This design was run with modified .lib files in place of the original ASAP7 PDK's. Gate delays, capacitances and power were changed (see the excerpt below), so these are not the results of the original ASAP7. The PDK's .lef, .gds and wire RC files are unchanged.

File: config.mk
export PLATFORM = asap7
export DESIGN_NAME = cond_branch_unit_flat
export DESIGN_NICKNAME = d
export VERILOG_FILES = /design/src/rtl/cond_branch_unit_if.sv /design/src/rtl/cond_branch_unit.sv /design/src/flat_wrapper.sv
export SDC_FILE = /design/constraint.sdc
export NUM_CORES = 1
export LEC_CHECK = 0
export ABC_AREA = 1
export BUFFER_PORTS_ARGS = -buffer_cell BUFx2_ASAP7_75t_R
export CAP_MARGIN = 10
export CORE_AREA = 2.5 2.5 10.8 11
export CORNER = WC
export DETAILED_ROUTE_END_ITERATION = 10
export DIE_AREA = 0 0 13.3 13.5
export PLACE_DENSITY = 0.73
export SETUP_SLACK_MARGIN = 20.0
export SLEW_MARGIN = 20
export SYNTH_ARGS = -nofsm -noshare
export SYNTH_HDL_FRONTEND = slang
export SYNTH_SLANG_ARGS = --single-unit
export WC_NLDM_LIB_FILES = /design/modified/asap7sc7p5t_AO_RVT_SS_nldm_211120.lib /design/modified/asap7sc7p5t_INVBUF_RVT_SS_nldm_220122.lib /design/modified/asap7sc7p5t_OA_RVT_SS_nldm_211120.lib /design/modified/asap7sc7p5t_SIMPLE_RVT_SS_nldm_211120.lib /design/modified/asap7sc7p5t_SEQ_RVT_SS_nldm_220123.lib
File: constraint.sdc
# times in ps, capacitances in fF
create_clock -name clk -period 870 [get_ports clk]
set_clock_uncertainty 5 [all_clocks]
set_input_delay 43.5 -clock clk [delete_from_list [all_inputs] [get_ports clk]]
set_output_delay 43.5 -clock clk [all_outputs]
set_load 10 [all_outputs]
File: src/rtl/cond_branch_unit_if.sv
// cond_branch_unit_if: branch request/response bundle between the sequencer and the condition unit
interface cond_branch_unit_if #(parameter int ADDR_W = 16);
  logic              branch_req;
  logic [3:0]        cond;
  logic [ADDR_W-1:0] target;
  logic              busy;
  logic              branch_ack;
  logic              branch_taken;
  logic              pc_load;
  logic [ADDR_W-1:0] pc_target;
  modport master (output branch_req, cond, target,
                  input  busy, branch_ack, branch_taken, pc_load, pc_target);
  modport slave  (input  branch_req, cond, target,
                  output busy, branch_ack, branch_taken, pc_load, pc_target);
endinterface

File: src/rtl/cond_branch_unit.sv
// cond_branch_unit: ALU condition register and conditional-GOTO evaluator with relay settle delay
module cond_branch_unit #(
  parameter int SETTLE_CYCLES = 3,
  parameter int ADDR_W        = 16
) (
  input  logic clk,
  input  logic reset_n,
  input  logic flags_load,
  input  logic zero_in,
  input  logic carry_in,
  input  logic sign_in,
  output logic flag_z,
  output logic flag_c,
  output logic flag_s,
  cond_branch_unit_if.slave br
);
  typedef enum logic [1:0] {IDLE, SETTLE, RESP} state_t;
  state_t            state;
  logic [3:0]        cnt;
  logic [3:0]        cond_q;
  logic [ADDR_W-1:0] tgt_q;
  logic              ez, ec, es;
  logic              taken;
  // mask bits {S,C,Z,NZ}; an empty mask is an unconditional jump
  assign taken   = (cond_q == 4'd0) | (cond_q[3] & es) | (cond_q[2] & ec) |
                   (cond_q[1] & ez) | (cond_q[0] & ~ez);
  assign br.busy = state != IDLE;
  always_ff @(posedge clk) begin
    if (!reset_n) begin
      state           <= IDLE;
      cnt             <= 4'd0;
      cond_q          <= 4'd0;
      tgt_q           <= '0;
      {ez, ec, es}    <= 3'b000;
      {flag_z, flag_c, flag_s} <= 3'b000;
      br.branch_ack   <= 1'b0;
      br.branch_taken <= 1'b0;
      br.pc_load      <= 1'b0;
      br.pc_target    <= '0;
    end else begin
      if (flags_load) {flag_z, flag_c, flag_s} <= {zero_in, carry_in, sign_in};
      br.branch_ack   <= 1'b0;
      br.branch_taken <= 1'b0;
      br.pc_load      <= 1'b0;
      case (state)
        IDLE: if (br.branch_req) begin
          // a flag load on the acceptance edge is already visible to this branch
          {ez, ec, es} <= flags_load ? {zero_in, carry_in, sign_in} : {flag_z, flag_c, flag_s};
          cond_q       <= br.cond;
          tgt_q        <= br.target;
          cnt          <= 4'(SETTLE_CYCLES);
          state        <= (SETTLE_CYCLES > 0) ? SETTLE : RESP;
        end
        SETTLE: begin
          cnt <= cnt - 4'd1;
          if (cnt == 4'd1) state <= RESP;
        end
        RESP: begin
          br.branch_ack   <= 1'b1;
          br.branch_taken <= taken;
          br.pc_load      <= taken;
          if (taken) br.pc_target <= tgt_q;
          state <= IDLE;
        end
        default: state <= IDLE;
      endcase
    end
  end
endmodule

File: src/flat_wrapper.sv
// flat-port wrapper written by rule: the top's interface ports become plain ports
module cond_branch_unit_flat 
#(
  parameter int SETTLE_CYCLES = 3,
  parameter int ADDR_W        = 16
)
  (clk, reset_n, flags_load, zero_in, carry_in, sign_in, flag_z, flag_c, flag_s, br_branch_req, br_cond, br_target, br_busy, br_branch_ack, br_branch_taken, br_pc_load, br_pc_target);
  cond_branch_unit_if #(.ADDR_W(ADDR_W)) br_i ();
  input  logic clk;
  input  logic reset_n;
  input  logic flags_load;
  input  logic zero_in;
  input  logic carry_in;
  input  logic sign_in;
  output logic flag_z;
  output logic flag_c;
  output logic flag_s;
  input wire logic [$bits(br_i.branch_req)-1:0] br_branch_req;
  input wire logic [$bits(br_i.cond)-1:0] br_cond;
  input wire logic [$bits(br_i.target)-1:0] br_target;
  output wire logic [$bits(br_i.busy)-1:0] br_busy;
  output wire logic [$bits(br_i.branch_ack)-1:0] br_branch_ack;
  output wire logic [$bits(br_i.branch_taken)-1:0] br_branch_taken;
  output wire logic [$bits(br_i.pc_load)-1:0] br_pc_load;
  output wire logic [$bits(br_i.pc_target)-1:0] br_pc_target;
  assign br_i.branch_req = br_branch_req;
  assign br_i.cond = br_cond;
  assign br_i.target = br_target;
  assign br_busy = br_i.busy;
  assign br_branch_ack = br_i.branch_ack;
  assign br_branch_taken = br_i.branch_taken;
  assign br_pc_load = br_i.pc_load;
  assign br_pc_target = br_i.pc_target;
  cond_branch_unit #(.SETTLE_CYCLES(SETTLE_CYCLES), .ADDR_W(ADDR_W)) u_core (.clk(clk), .reset_n(reset_n), .flags_load(flags_load), .zero_in(zero_in), .carry_in(carry_in), .sign_in(sign_in), .flag_z(flag_z), .flag_c(flag_c), .flag_s(flag_s), .br(br_i));
endmodule
File: asap7_excerpts/config.mk
# Excerpt of asap7/config.mk
# The design's config.mk overrides what is set with ?=.
export DONT_USE_CELLS          = *x1p*_ASAP7* *xp*_ASAP7*
export DONT_USE_CELLS          += SDF* ICG*
export IO_PLACER_H             ?= M4
export IO_PLACER_V             ?= M5
export MIN_ROUTING_LAYER       ?= M2
export MIN_CLK_ROUTING_LAYER   ?= M4
export MAX_ROUTING_LAYER       ?= M7
File: asap7_excerpts/tech.lef
# Excerpt of asap7/lef/asap7_tech_1x_201209.lef
LAYER M1
  TYPE ROUTING ;
  DIRECTION VERTICAL ;
  PITCH 0.036 ;
  WIDTH 0.018 ;
END M1
LAYER M2
  TYPE ROUTING ;
  DIRECTION HORIZONTAL ;
  WIDTH 0.018 ;
  PITCH 0.045 0.036 ;
END M2
LAYER M3
  TYPE ROUTING ;
  DIRECTION VERTICAL ;
  PITCH 0.036 ;
  WIDTH 0.018 ;
END M3
LAYER M4
  TYPE ROUTING ;
  DIRECTION HORIZONTAL ;
  PITCH 0.048 ;
  WIDTH 0.024 ;
END M4
LAYER M5
  TYPE ROUTING ;
  DIRECTION VERTICAL ;
  PITCH 0.048 ;
  WIDTH 0.024 ;
END M5
LAYER M6
  TYPE ROUTING ;
  DIRECTION HORIZONTAL ;
  PITCH 0.064 ;
  WIDTH 0.032 ;
END M6
LAYER M7
  TYPE ROUTING ;
  DIRECTION VERTICAL ;
  PITCH 0.064 ;
  WIDTH 0.032 ;
  TYPE ROUTING ;
  DIRECTION VERTICAL ;
END M7
# Excerpt of asap7/lef/asap7sc7p5t_28_R_1x_220121a.lef
SITE asap7sc7p5t
  CLASS CORE ;
  SIZE 0.054 BY 0.270 ;
END asap7sc7p5t
File: asap7_excerpts/setRC.tcl
# Excerpt of asap7/setRC.tcl
# kohm/um and fF/um, for estimates until the routed wires are extracted.
set_layer_rc -layer M2 -resistance 4.62311E-02 -capacitance 1.84542E-01
set_layer_rc -layer M3 -resistance 3.63251E-02 -capacitance 1.53955E-01
set_layer_rc -layer M4 -resistance 2.03083E-02 -capacitance 1.89434E-01
set_layer_rc -layer M5 -resistance 1.93005E-02 -capacitance 1.71593E-01
set_layer_rc -layer M6 -resistance 1.18619E-02 -capacitance 1.76146E-01
set_layer_rc -layer M7 -resistance 1.25311E-02 -capacitance 1.47030E-01
set_wire_rc -signal -resistance 3.23151E-02 -capacitance 1.73323E-01
set_wire_rc -clock -resistance 5.13971E-02 -capacitance 1.44549E-01
File: asap7_excerpts/modified/cells.lib
/* modified .lib (not the original values) */
/* Excerpt of the modified library that the flow read. Cells: for some kinds of gate, the type with
   the most instances after synthesis of the first run. Some cells of the worst setup path after
   synthesis of the first run are included. Delay tables are given for some arcs of that path, cut
   to the rows and columns near its slews and loads. Where several tables fit an arc's edges, the
   slowest sets its delay; tables that set no delay on this path are left out. The other tables are
   samples, cut to their first index points. Units and nominal conditions, the same in each file,
   are given once. Everything else is left out. */
/* /design/modified/asap7sc7p5t_AO_RVT_SS_nldm_211120.lib (modified) */
library (asap7sc7p5t_AO_RVT_SS_nldm_211120) {
  delay_model : table_lookup;
  capacitive_load_unit (1,ff);
  leakage_power_unit : "1pW";
  time_unit : "1ps";
  voltage_unit : "1V";
  input_threshold_pct_fall : 50;
  input_threshold_pct_rise : 50;
  nom_voltage : 0.63;
  output_threshold_pct_fall : 50;
  output_threshold_pct_rise : 50;
  slew_lower_threshold_pct_fall : 10;
  slew_lower_threshold_pct_rise : 10;
  slew_upper_threshold_pct_fall : 90;
  slew_upper_threshold_pct_rise : 90;
  lu_table_template (delay_template_7x7_x1) {
    variable_1 : input_net_transition;
    variable_2 : total_output_net_capacitance;
  }
  cell (AO21x1_ASAP7_75t_R) {
    area : 0.08748;
    leakage_power () {
      value : 2760.34;
    }
    pin (Y) {
      direction : output;
      function : "(A1 * A2) + (B)";
      timing () {
        related_pin : "A1";
        timing_sense : positive_unate;
        timing_type : combinational;
        cell_rise (delay_template_7x7_x1) {
          index_1 ("5, 10");
          index_2 ("0.72, 1.44, 2.88");
          values ( \
            "22.0774, 26.7753, 35.4307", \
            "23.2071, 27.9078, 36.562" \
          );
        }
      }
    }
    pin (A1) {
      direction : input;
      capacitance : 0.648278;
    }
    pin (A2) {
      direction : input;
      capacitance : 0.665598;
    }
    pin (B) {
      direction : input;
      capacitance : 0.666718;
    }
  }
}
/* /design/modified/asap7sc7p5t_INVBUF_RVT_SS_nldm_220122.lib (modified) */
library (asap7sc7p5t_INVBUF_RVT_SS_nldm_211120) {
  lu_table_template (delay_template_7x7_x1) {
    variable_1 : input_net_transition;
    variable_2 : total_output_net_capacitance;
  }
  power_lut_template (power_template_7x7_x1) {
    variable_1 : input_transition_time;
    variable_2 : total_output_net_capacitance;
  }
  cell (BUFx6f_ASAP7_75t_R) {
    area : 0.1458;
    leakage_power () {
      value : 6676.1;
    }
    pin (Y) {
      direction : output;
      function : "A";
      timing () {
        related_pin : "A";
        timing_sense : positive_unate;
        timing_type : combinational;
        cell_rise (delay_template_7x7_x1) {
          index_1 ("10, 20, 40, 80");
          index_2 ("2.88, 5.76, 11.52");
          values ( \
            "19.5188, 22.8703, 28.6683", \
            "22.6986, 25.9665, 31.7638", \
            "28.431, 31.6781, 37.5589", \
            "36.508, 39.9243, 45.8887" \
          );
        }
      }
    }
    pin (A) {
      direction : input;
      capacitance : 1.10805;
    }
  }
  cell (INVx1_ASAP7_75t_R) {
    area : 0.04374;
    leakage_power () {
      value : 1329.46;
    }
    pin (Y) {
      direction : output;
      function : "!A";
      internal_power () {
        related_pin : "A";
        rise_power (power_template_7x7_x1) {
          index_1 ("5, 10");
          index_2 ("0.72, 1.44, 2.88");
          values ( \
            "0.0604034, 0.0613359, 0.0619987", \
            "0.0586767, 0.0600058, 0.0607872" \
          );
        }
      }
    }
    pin (A) {
      direction : input;
      capacitance : 0.538252;
    }
  }
  cell (INVx5_ASAP7_75t_R) {
    area : 0.10206;
    pin (Y) {
      direction : output;
      function : "!A";
      timing () {
        related_pin : "A";
        timing_sense : negative_unate;
        timing_type : combinational;
        cell_fall (delay_template_7x7_x1) {
          index_1 ("10, 20, 40");
          index_2 ("2.88, 5.76");
          values ( \
            "9.21305, 12.2314", \
            "12.2721, 15.9382", \
            "16.4157, 21.6974" \
          );
        }
      }
    }
    pin (A) {
      direction : input;
      capacitance : 2.50894;
    }
  }
}
/* /design/modified/asap7sc7p5t_OA_RVT_SS_nldm_211120.lib (modified) */
library (asap7sc7p5t_OA_RVT_SS_nldm_211120) {
  lu_table_template (delay_template_7x7_x1) {
    variable_1 : input_net_transition;
    variable_2 : total_output_net_capacitance;
  }
  power_lut_template (power_template_7x7_x1) {
    variable_1 : input_transition_time;
    variable_2 : total_output_net_capacitance;
  }
  cell (OA211x2_ASAP7_75t_R) {
    area : 0.11664;
    pin (Y) {
      direction : output;
      function : "(A1 * B * C) + (A2 * B * C)";
      timing () {
        related_pin : "B";
        timing_sense : positive_unate;
        timing_type : combinational;
        when : "(A1 * !A2 * C)";
        cell_rise (delay_template_7x7_x1) {
          index_1 ("10, 20, 40, 80");
          index_2 ("1.44, 2.88");
          values ( \
            "28.9865, 33.6826", \
            "30.8891, 35.5805", \
            "34.6211, 39.298", \
            "40.9961, 45.7365" \
          );
        }
      }
    }
    pin (A1) {
      direction : input;
      capacitance : 0.466094;
    }
    pin (A2) {
      direction : input;
      capacitance : 0.495845;
    }
    pin (B) {
      direction : input;
      capacitance : 0.37589;
    }
    pin (C) {
      direction : input;
      capacitance : 0.386411;
    }
  }
  cell (OA21x2_ASAP7_75t_R) {
    area : 0.10206;
    leakage_power () {
      value : 2545.59;
    }
    pin (Y) {
      direction : output;
      function : "(A1 * B) + (A2 * B)";
      internal_power () {
        related_pin : "B";
        when : "(!A1 * A2)";
        rise_power (power_template_7x7_x1) {
          index_1 ("5, 10");
          index_2 ("1.44, 2.88, 5.76");
          values ( \
            "0.0770862, 0.0804726, 0.0836276", \
            "0.0760077, 0.0792747, 0.0824841" \
          );
        }
      }
    }
    pin (A1) {
      direction : input;
      capacitance : 0.528395;
    }
    pin (A2) {
      direction : input;
      capacitance : 0.559212;
    }
    pin (B) {
      direction : input;
      capacitance : 0.547556;
    }
  }
}
/* /design/modified/asap7sc7p5t_SIMPLE_RVT_SS_nldm_211120.lib (modified) */
library (asap7sc7p5t_SIMPLE_RVT_SS_nldm_211120) {
  lu_table_template (delay_template_7x7_x1) {
    variable_1 : input_net_transition;
    variable_2 : total_output_net_capacitance;
  }
  cell (AND2x2_ASAP7_75t_R) {
    area : 0.08748;
    leakage_power () {
      value : 2529.48;
    }
    pin (Y) {
      direction : output;
      function : "(A * B)";
    }
    pin (A) {
      direction : input;
      capacitance : 0.456446;
    }
    pin (B) {
      direction : input;
      capacitance : 0.500196;
    }
  }
  cell (AND3x1_ASAP7_75t_R) {
    area : 0.08748;
    pin (Y) {
      direction : output;
      function : "(A * B * C)";
      timing () {
        related_pin : "A";
        timing_sense : positive_unate;
        timing_type : combinational;
        cell_rise (delay_template_7x7_x1) {
          index_1 ("20, 40, 80, 160");
          index_2 ("0.72, 1.44");
          values ( \
            "32.0186, 37.184", \
            "37.1757, 42.3248", \
            "45.1036, 50.3936", \
            "56.5017, 61.9289" \
          );
        }
      }
    }
    pin (A) {
      direction : input;
      capacitance : 0.559641;
    }
    pin (B) {
      direction : input;
      capacitance : 0.521356;
    }
    pin (C) {
      direction : input;
      capacitance : 0.52055;
    }
  }
  cell (NAND2x1_ASAP7_75t_R) {
    area : 0.08748;
    leakage_power () {
      value : 1121.89;
    }
    pin (Y) {
      direction : output;
      function : "(!A) + (!B)";
      timing () {
        related_pin : "B";
        timing_sense : negative_unate;
        timing_type : combinational;
        cell_rise (delay_template_7x7_x1) {
          index_1 ("10, 20, 40");
          index_2 ("0.72, 1.44, 2.88");
          values ( \
            "16.6137, 22.5068, 33.7519", \
            "20.8821, 26.5604, 37.9216", \
            "27.4955, 34.9714, 46.6748" \
          );
        }
      }
    }
    pin (A) {
      direction : input;
      capacitance : 1.23012;
    }
    pin (B) {
      direction : input;
      capacitance : 1.22951;
    }
  }
  cell (NOR2x1_ASAP7_75t_R) {
    area : 0.08748;
    leakage_power () {
      value : 1568.93;
    }
    pin (Y) {
      direction : output;
      function : "(!A * !B)";
      timing () {
        related_pin : "A";
        timing_sense : negative_unate;
        timing_type : combinational;
        cell_rise (delay_template_7x7_x1) {
          index_1 ("5, 10, 20");
          index_2 ("0.72, 1.44");
          values ( \
            "13.9447, 18.5948", \
            "15.5768, 20.2614", \
            "18.4022, 23.1218" \
          );
        }
      }
    }
    pin (A) {
      direction : input;
      capacitance : 1.04363;
    }
    pin (B) {
      direction : input;
      capacitance : 1.06078;
    }
  }
}
/* /design/modified/asap7sc7p5t_SEQ_RVT_SS_nldm_220123.lib (modified) */
library (asap7sc7p5t_SEQ_RVT_SS_nldm_220123) {
  lu_table_template (delay_template_7x7) {
    variable_1 : input_net_transition;
    variable_2 : total_output_net_capacitance;
  }
  power_lut_template (passive_power_template_7x1) {
    variable_1 : input_transition_time;
  }
  cell (DFFHQNx1_ASAP7_75t_R) {
    area : 0.2916;
    leakage_power () {
      value : 6139.07;
    }
    pin (QN) {
      direction : output;
      function : "IQN";
      timing () {
        related_pin : "CLK";
        timing_sense : non_unate;
        timing_type : rising_edge;
        cell_rise (delay_template_7x7) {
          index_1 ("5, 10");
          index_2 ("2.88, 5.76");
          values ( \
            "90.8277, 112.361", \
            "92.6716, 114.201" \
          );
        }
      }
    }
    pin (CLK) {
      direction : input;
      capacitance : 0.495768;
      internal_power () {
        when : "(!D * !QN)";
        fall_power (passive_power_template_7x1) {
          index_1 ("5, 10, 20");
          values ( \
            "0.266268, 0.265027, 0.26261" \
          );
        }
      }
    }
    pin (D) {
      direction : input;
      capacitance : 0.582446;
    }
    ff (IQN,IQNN) {
      clocked_on : "CLK";
      next_state : "!D";
    }
  }
}
Results with the modified .lib:
* Use of the excerpt's cells after synthesis of the first run *
cells by type
  library cell     number  area of all instances (µm²)
  INVx1            52      2.274
  DFFHQNx1         50      14.580
  OA21x2           36      3.674
  NOR2x1           22      1.925
  AND2x2           19      1.662
  NAND2x1          15      1.312
  BUFx6f           8       1.166
  OA211x2          7       0.816
  AND3x1           5       0.437
  AO21x1           4       0.350
  INVx5            1       0.102
  other types (8)  44      4.855
  all cells        263     33.155

* Slew, load and delay along the worst setup path after synthesis of the first run *
OpenSTA, ideal clock, no wires.

launch
  path kind = register to register
  clock arrival at the launching flip-flop = 0.0 ps

arcs
  library cell  timing arc  edges         slew at the input (ps)  load capacitance (fF)  cell delay (ps)
  DFFHQNx1      CLK to QN   rise to rise  0.0                     3.86                   96.3
  AND3x1        A to Y      rise to rise  73.3                    1.11                   46.6
  BUFx6f        A to Y      rise to rise  23.8                    7.59                   28.9
  INVx5         A to Y      rise to fall  21.1                    3.67                   13.5
  BUFx12f       A to Y      fall to fall  13.3                    9.27                   25.0
  NAND2x1       B to Y      fall to rise  13.8                    0.38                   15.5
  OA211x2       B to Y      rise to rise  34.5                    1.11                   32.5
  BUFx6f        A to Y      rise to rise  14.6                    0.58                   18.3

at the end point
  data arrival time = 276.8 ps
  data required time = 837.9 ps
  path slack = 561.1 ps

Results with the modified .lib:
==> tab_implementation.tex, run 1 <==
\begin{tabular}{lr}
\hline
Metric & Value \\
\hline
\multicolumn{2}{l}{\textbf{Status}} \\
\quad Status & finished, final reports clean \\
\multicolumn{2}{l}{\textbf{Timing}} \\
\quad Fin. max-slew vios & 0 \\
\quad Number of hold violations in the final report & 0 \\
\quad Slack of the critical path & 418 ps \\
\quad Period minus WS final & 452 ps \\
\quad Worst-Margin Slew & 241 ps \\
\quad \# setup viols final & 0 \\
\quad Headroom to the max-slew limit & 0.246 \\
\quad Fmax achieved & 2.21 GHz \\
\quad Unrepaired setup endpoints after global routing & no \\
\quad Final critical-path share of the clock period & 0.519 \\
\quad Post-route setup TNS & 0 ps \\
\multicolumn{2}{l}{\textbf{Global routing}} \\
\quad Overall overflow remaining after global route & 0 \\
\quad First-pass GRT wire length & 909 µm \\
\quad Pin count of the biggest net entering global routing & 39 \\
\quad Vias in the first global route & 1940 \\
\quad Global-route usage over all layers & 0.0388 \\
\multicolumn{2}{l}{\textbf{Synth}} \\
\quad Most instantiated library cell after synthesis & INVx1 \\
\quad Arithmetic-cell share of the synthesized area counting full adders, half adders and majority gates & 0 \\
\quad Total of flip-flops plus latches after synthesis & 50 \\
\quad Combined area of all synthesized cells & 33.2 µm² \\
\quad Flip-flop cell with the highest count after synthesis & DFFHQNx1 \\
\quad Total of warnings raised by yosys & 1 \\
\quad Area contributors post-synth & DFFHQNx1, OA21x2, OAI21x1 \\
\quad Post-synthesis share of cell area spent on and, or, nand and nor gates & 0.164 \\
\quad Net count after synthesis & 290 \\
\quad Synth area leader & DFFHQNx1 \\
\quad Share of the synthesized area in compound gates (AO/OA/AOI/OAI) & 0.243 \\
\quad Post-Syn Area per Cell & 0.126 µm² \\
\quad Largest family of logic cells by synthesized area & compound AO/OA/AOI/OAI gates \\
\quad Post-synthesis instance total & 263 \\
\quad Top cells by count, synth & INVx1, DFFHQNx1, OA21x2 \\
\quad Distinct cell type count of the synthesized netlist & 19 \\
\quad Sequential fraction of the synthesis area & 0.440 \\
\quad Portion of synthesized cell area occupied by the leading cell type & 0.440 \\
\quad Synthesized-area fraction occupied by xor and xnor cells & 0 \\
\quad Post-synthesis async set-or-reset flop share & 0 \\
\multicolumn{2}{l}{\textbf{Critical path}} \\
\quad Count of buffering cells on the critical path with inverters included & 1 \\
\quad Category of the most critical setup path & flip-flop to flip-flop \\
\quad Cells along the critical path & AND3x1 > INVx5 > NAND2x1 > OA211x2 \\
\quad Critical path arrival & 503 ps \\
\quad Slowest Stage Delay on Critical Path & 129 ps \\
\quad Crit. End Element & flip-flop \\
\quad Required time worst endpoint & 921 ps \\
\quad Kind of cell adding the most delay to the critical path & simple AND/OR/NAND/NOR gates \\
\quad Setup crit start kind & flip-flop \\
\quad Critical-path top delay cell & DFFHQNx1 \\
\quad Crit-path max FO & 30 \\
\multicolumn{2}{l}{\textbf{Placement}} \\
\quad Final weighted congestion of routability-driven global placement & 0.502 \\
\quad Buffers added on ports & 49 \\
\quad Total placed instance area & 35.9 µm² \\
\quad Minimum setup slack after placement & 432 ps \\
\quad Detail Placement HPWL & 426 µm \\
\multicolumn{2}{l}{\textbf{Routing}} \\
\quad \# DRC & 0 \\
\quad Length of routed M4 wiring & 61 µm \\
\quad Total number of vias & 2042 \\
\quad Post-DR vias/cell & 5.30 \\
\quad Antenna violation net count after detailed routing & 0 \\
\quad Routed Wire Length & 560 µm \\
\quad First DRT Iteration DRCs & 55 \\
\quad Detailed Routing Iterations Pass 1 & 3 \\
\quad Routed WL per cell & 1.45 µm \\
\quad Wl on M2 & 235 µm \\
\quad Max Used Layer & M5 \\
\quad Routed wl M3 & 231 µm \\
\multicolumn{2}{l}{\textbf{Power}} \\
\quad Final total power & 0.0841 mW \\
\quad Leakage component of the power & 675 nW \\
\quad Areal power density over the cells & 2180 nW/µm² \\
\quad IR drop worst, VDD & 0.586 mV \\
\multicolumn{2}{l}{\textbf{Floorplan}} \\
\quad IO Pins & 50 \\
\quad Die span in x & 13.3 µm \\
\quad Starting density of the core & 0.495 \\
\quad Chip Height & 13.5 µm \\
\quad Die Area & 180 µm² \\
\quad Core region area & 66.9 µm² \\
\quad \# rows & 30 \\
\multicolumn{2}{l}{\textbf{Clock network}} \\
\quad Count of H-tree levels built during CTS & 2 \\
\quad CTS buffer count & 5 \\
\quad Clock slew at reported path FFs & 68 ps \\
\quad CTS tree & done \\
\quad Latest clock arrival within the worst-skew pair & 77 ps \\
\quad Library cell used as clock root buffer & BUFx2 \\
\quad CTS Buffer Depth & 2 \\
\quad Number of sinks driven by the clock tree & 50 \\
\multicolumn{2}{l}{\textbf{Final layout}} \\
\quad Share of post-route cells with drive strength above 1 & 0.458 \\
\quad Post-route core utilization & 0.576 \\
\quad Number of nets in the layout & 351 \\
\quad Layout area overhead & 16.2\% \\
\quad Filler Cell Count & 368 \\
\quad Final instance area & 38.5 µm² \\
\quad Multi-input gate area in the final layout & 13.5 µm² \\
\quad N\_diodes & 0 \\
\quad Sequential Area & 14.6 µm² \\
\multicolumn{2}{l}{\textbf{Flow run}} \\
\quad Number of violations of the max-capacitance limit & 0 \\
\multicolumn{2}{l}{\textbf{Worst hold path}} \\
\quad Class of the most critical hold timing path & input pin to flip-flop \\
\hline
\end{tabular}
cell usage in the layout (no fill, tap or decap), drive strengths merged:
cell type / instances
INV: 56
NAND2: 15
AND2: 19
OA21: 36
BUF: 83
OA211: 7
AND3: 5
OAI21: 23
NOR2: 22
AO21: 4
OAI22: 2
AOI21: 2
DFFHQN: 50
AND4: 1
report_power, final:
group	leakage, nW	total [mW]	internal [mW]	switching [mW]
clock network	14.9	0.0234	0.00426	0.0191
logic	398	0.0228	0.00757	0.0148
registers	263	0.0379	0.0350	0.00263
layout make-up:
cell class,instances,share of cell area
Sequential cell,50,0.378
Multi-Input combinational cell,136,0.350
Tap cell,60,0.0454
Clock inverter,3,0.00757
Inverter,53,0.0617
Timing Repair Buffer,78,0.148
Clock buffer,5,0.00946
worst reg2reg max path, delay by kind of cell (launching register included):
kind	cells	stage delay [ps]
DFF	1	129
buffers and inverters	1	84
AOI/OAI and AO/OA	1	33
and+or+nand+nor	2	181
metal layers:
layer  vias to the layer above  global-route usage
M7                           -                   0
M6                           0                   0
M5                           0              0.0181
M4                          30              0.0225
M3                          79              0.0657
M2                        1010              0.0852
M1                         923                   -
cell families after synthesis:
kind of cell,after synthesis
AO/OA/AOI/OAI,74
flip-flops,50
AND/OR/NAND/NOR,62
buffers and inverters,77
path summary, 6_finish.rpt:
path	startpoint	to	slack, ps	cells after the start
max	u_core.state[1]	u_core.cond_q[3]	418	4
min	reset_n	u_core.flag_c	2	3
max reg2reg	u_core.state[1]	u_core.cond_q[3]	418	4
min reg2reg	u_core.tgt_q[14]	u_core.br.pc_target[14]	83	3
through the flow:
stage	std cells	hold WS [ps]
after detailed placement	350	77.9
after CTS	379	3.06
after global placement	350	77.9
after global routing	385	0.00601
after floorplan	263	61.6
final	385	1.99
registers in the layout, indices dropped and copies added, names as in the netlist:
register              count
u_core.cond_q             4
u_core.es                 1
u_core.flag_c             1
u_core.cnt                4
u_core.flag_z             1
u_core.flag_s             1
u_core.ez                 1
u_core.ec                 1
u_core.tgt_q             16
u_core.br.pc_target      16
u_core.state              2
u_core.br.pc_load         1
u_core.br.branch_ack      1
repair_timing:
item | CTS | global route
gates resized for setup | 0 | 0
hold endpoints to repair | 21 | 6
setup buffers | 0 | 0
hold buffers | 21 | 6
Power figures use the tool's default switching activity.
==> inputs of run 2 (changes only) <==
--- a/config.mk
+++ b/config.mk
@@ -12,7 +12,7 @@
 export CORNER = WC
 export DETAILED_ROUTE_END_ITERATION = 10
 export DIE_AREA = 0 0 13.3 13.5
-export PLACE_DENSITY = 0.73
+export PLACE_DENSITY = 0.76
 export SETUP_SLACK_MARGIN = 20.0
 export SLEW_MARGIN = 20
 export SYNTH_ARGS = -nofsm -noshare
==> constraint.sdc (replaced) <==
# times in ps, capacitances in fF
create_clock -name clk -period 400 [get_ports clk]
set_clock_uncertainty 5 [all_clocks]
set_input_delay 20 -clock clk [delete_from_list [all_inputs] [get_ports clk]]
set_output_delay 20 -clock clk [all_outputs]
set_load 10 [all_outputs]
Results with the modified .lib:
==> run 2 against run 1 <==
Highest routed layer unchanged. Clock power rose by 110%. Combinational power rose by 130%. Setup slack got worse by 370 ps. Non-clock buffer count rose by 33.
==> tab_implementation.tex, run 2 (synthesized netlist as in run 1, its figures left out) <==
\begin{tabular}{lr}
\hline
Metric & Value \\
\hline
\multicolumn{2}{l}{\textbf{Final layout}} \\
\quad Share of post-route cells with drive strength above 1 & 0.508 (+0.0499) \\
\quad Final Instance Count excl. Fillers & 418 (+8.6\%) \\
\quad Final instance area & 41.0 µm² (+6.4\%) \\
\quad Number of nets in the layout & 384 (+9.4\%) \\
\quad N\_diodes & 0 (unchanged) \\
\quad Most frequent cells in the layout & BUFx2, INVx1, DFFHQNx1 \\
\quad Sequential Area & 14.6 µm² (unchanged) \\
\quad Layout area overhead & 23.7\% \\
\quad Biggest regs & u\_core.br.pc\_target: 16 flops, u\_core.tgt\_q: 16 flops \\
\quad Filler Cell Count & 371 (+0.82\%) \\
\quad Post-route core utilization & 0.613 (+0.0368) \\
\quad Most frequent standard cell in the layout excluding fill and tap cells & BUFx2 \\
\quad Multi-input gate area in the final layout & 13.5 µm² (unchanged) \\
\multicolumn{2}{l}{\textbf{Worst hold path}} \\
\quad Class of the most critical hold timing path & input pin to flip-flop \\
\multicolumn{2}{l}{\textbf{Placement}} \\
\quad Minimum setup slack after placement & 58.8 ps (-373 ps) \\
\quad Total placed instance area & 36.2 µm² (+0.93\%) \\
\quad Detail Placement HPWL & 429 µm (+0.73\%) \\
\quad Buffers added on ports & 49 (unchanged) \\
\quad Count of placed standard cells including taps & 353 (+0.86\%) \\
\quad Final weighted congestion of routability-driven global placement & 0.496 (-1.3\%) \\
\multicolumn{2}{l}{\textbf{Floorplan}} \\
\quad Starting density of the core & 0.495 (unchanged) \\
\quad Core region area & 66.9 µm² (unchanged) \\
\quad IO Pins & 50 (unchanged) \\
\quad Die span in x & 13.3 µm (unchanged) \\
\quad Chip Height & 13.5 µm (unchanged) \\
\quad \# rows & 30 (unchanged) \\
\quad Die Area & 180 µm² (unchanged) \\
\multicolumn{2}{l}{\textbf{Clock network}} \\
\quad CTS tree & done \\
\quad CTS Buffer Depth & 2 (unchanged) \\
\quad Library cell used as clock root buffer & BUFx2 \\
\quad Latest clock arrival within the worst-skew pair & 75 ps (-2 ps) \\
\quad Clock slew at reported path FFs & 65 ps (-3 ps) \\
\quad CTS buffer count & 5 (unchanged) \\
\quad Resized Gates After CTS & 0 (unchanged) \\
\quad Number of sinks driven by the clock tree & 50 (unchanged) \\
\quad Number of buffers added to fix hold violations after cts & 53 (+150\%) \\
\quad Count of H-tree levels built during CTS & 2 (unchanged) \\
\quad Setup repair bufs after CTS & 0 (unchanged) \\
\multicolumn{2}{l}{\textbf{Timing}} \\
\quad Headroom to the max-slew limit & 0.612 (+0.367) \\
\quad Slack of the critical path & 47.1 ps (-371 ps) \\
\quad Fin. max-slew vios & 0 (unchanged) \\
\quad Final critical-path share of the clock period & 0.882 (+0.363) \\
\quad Period minus WS final & 353 ps (-98.9 ps) \\
\quad Worst hold slack & 10.9 ps (+8.90 ps) \\
\quad Unrepaired setup endpoints after global routing & no \\
\quad Worst-Margin Slew & 124 ps (-117 ps) \\
\quad Fmax achieved & 2.83 GHz (+28\%) \\
\quad \# setup viols final & 0 (unchanged) \\
\quad Number of hold violations in the final report & 0 (unchanged) \\
\quad Post-route setup TNS & 0 ps (unchanged) \\
\multicolumn{2}{l}{\textbf{Status}} \\
\quad Status & finished, final reports clean \\
\multicolumn{2}{l}{\textbf{Power}} \\
\quad Power dissipated by switching net loads & 0.0787 mW (+120\%) \\
\quad Areal power density over the cells & 4450 nW/µm² (+100\%) \\
\quad Leakage component of the power & 718 nW (+6.3\%) \\
\quad Combinational cell fraction of total power & 0.287 (+0.016) \\
\quad Internal power & 0.103 mW (+120\%) \\
\quad Switching power as a share of total power & 0.431 (-0.00412) \\
\quad IR drop worst, VDD & 1.53 mV (+160\%) \\
\quad Final total power & 0.183 mW (+120\%) \\
\quad Sequential share of power & 0.449 (about the same) \\
\quad Clk pwr share & 0.263 (-0.015) \\
\multicolumn{2}{l}{\textbf{Routing}} \\
\quad \# DRC & 0 (unchanged) \\
\quad Length of routed M4 wiring & 57 µm (-6.6\%) \\
\quad Total number of vias & 2230 (+9.2\%) \\
\quad Wl on M2 & 244 µm (+3.8\%) \\
\quad Detailed Routing Iterations Pass 1 & 2 (-1) \\
\quad Post-DR vias/cell & 5.33 (+0.59\%) \\
\quad Routed Wire Length & 586 µm (+4.6\%) \\
\quad Routed wl M3 & 251 µm (+8.7\%) \\
\quad First DRT Iteration DRCs & 50 (-9.1\%) \\
\quad Routed WL per cell & 1.40 µm (-3.6\%) \\
\quad Antenna violation net count after detailed routing & 0 (unchanged) \\
\multicolumn{2}{l}{\textbf{Critical path}} \\
\quad Setup crit start kind & flip-flop \\
\quad Category of the most critical setup path & flip-flop to flip-flop \\
\quad Critical path arrival & 403 ps (-100 ps) \\
\quad Required time worst endpoint & 451 ps (-471 ps) \\
\quad Crit-path max FO & 30 (unchanged) \\
\quad Crit. End Element & flip-flop \\
\multicolumn{2}{l}{\textbf{Global routing}} \\
\quad First-pass GRT wire length & 1.01 mm (+11\%) \\
\quad Global-route usage over all layers & 0.0415 (+0.00271) \\
\quad Overall overflow remaining after global route & 0 (unchanged) \\
\quad Pin count of the biggest net entering global routing & 33 (-15\%) \\
\quad Vias in the first global route & 2201 (+13\%) \\
\multicolumn{2}{l}{\textbf{Flow run}} \\
\quad Number of violations of the max-capacitance limit & 0 (unchanged) \\
\hline
\end{tabular}
-- run 2: critical path, stage by stage, from the launching register on --
cell and delay (ps):
DFFHQNx1 120, AND3x1 80, INVx5 59, NAND2x1 32, OA211x2 32
-- run 2: area by class of cell --
cell class                      count  area share
Clock inverter                      3     0.00569
Inverter                           53      0.0580
Timing Repair Buffer              111       0.200
Clock buffer                        5     0.00889
Multi-Input combinational cell    136       0.329
Tap cell                           60      0.0427
Sequential cell                    50       0.356
-- run 2: routing by layer --
layer  vias up  track usage  share of wire
M1         989            -              -
M2        1138       0.0889           0.42
M7           -            0              0
M6           0            0              0
M4          31       0.0243          0.097
M5           0       0.0152          0.056
M3          72       0.0753           0.43
-- run 2: path summary, 6_finish.rpt --
path                                 startpoint                      to  slack [ps]  cells after the start
worst max-delay path            u_core.state[0]        u_core.cond_q[2]          47                      4
worst min-delay path               br_target[9]         u_core.tgt_q[9]          11                      5
worst max register to register  u_core.state[0]        u_core.cond_q[2]          47                      4
worst min register to register  u_core.tgt_q[9]  u_core.br.pc_target[9]          86                      3
-- run 2: power by group through the flow --
stage / Combinational [mW] / Clock [mW] / Sequential (mW)
after CTS: 0.0525 / 0.0497 / 0.0821
after detailed placement: 0.0468 / 0 / 0.0848
after global placement: 0.0464 / 0 / 0.0848
after global routing: 0.0562 / 0.0525 / 0.0827
final: 0.0525 / 0.0481 / 0.0821
after floorplan: 0.0452 / 0 / 0.0842
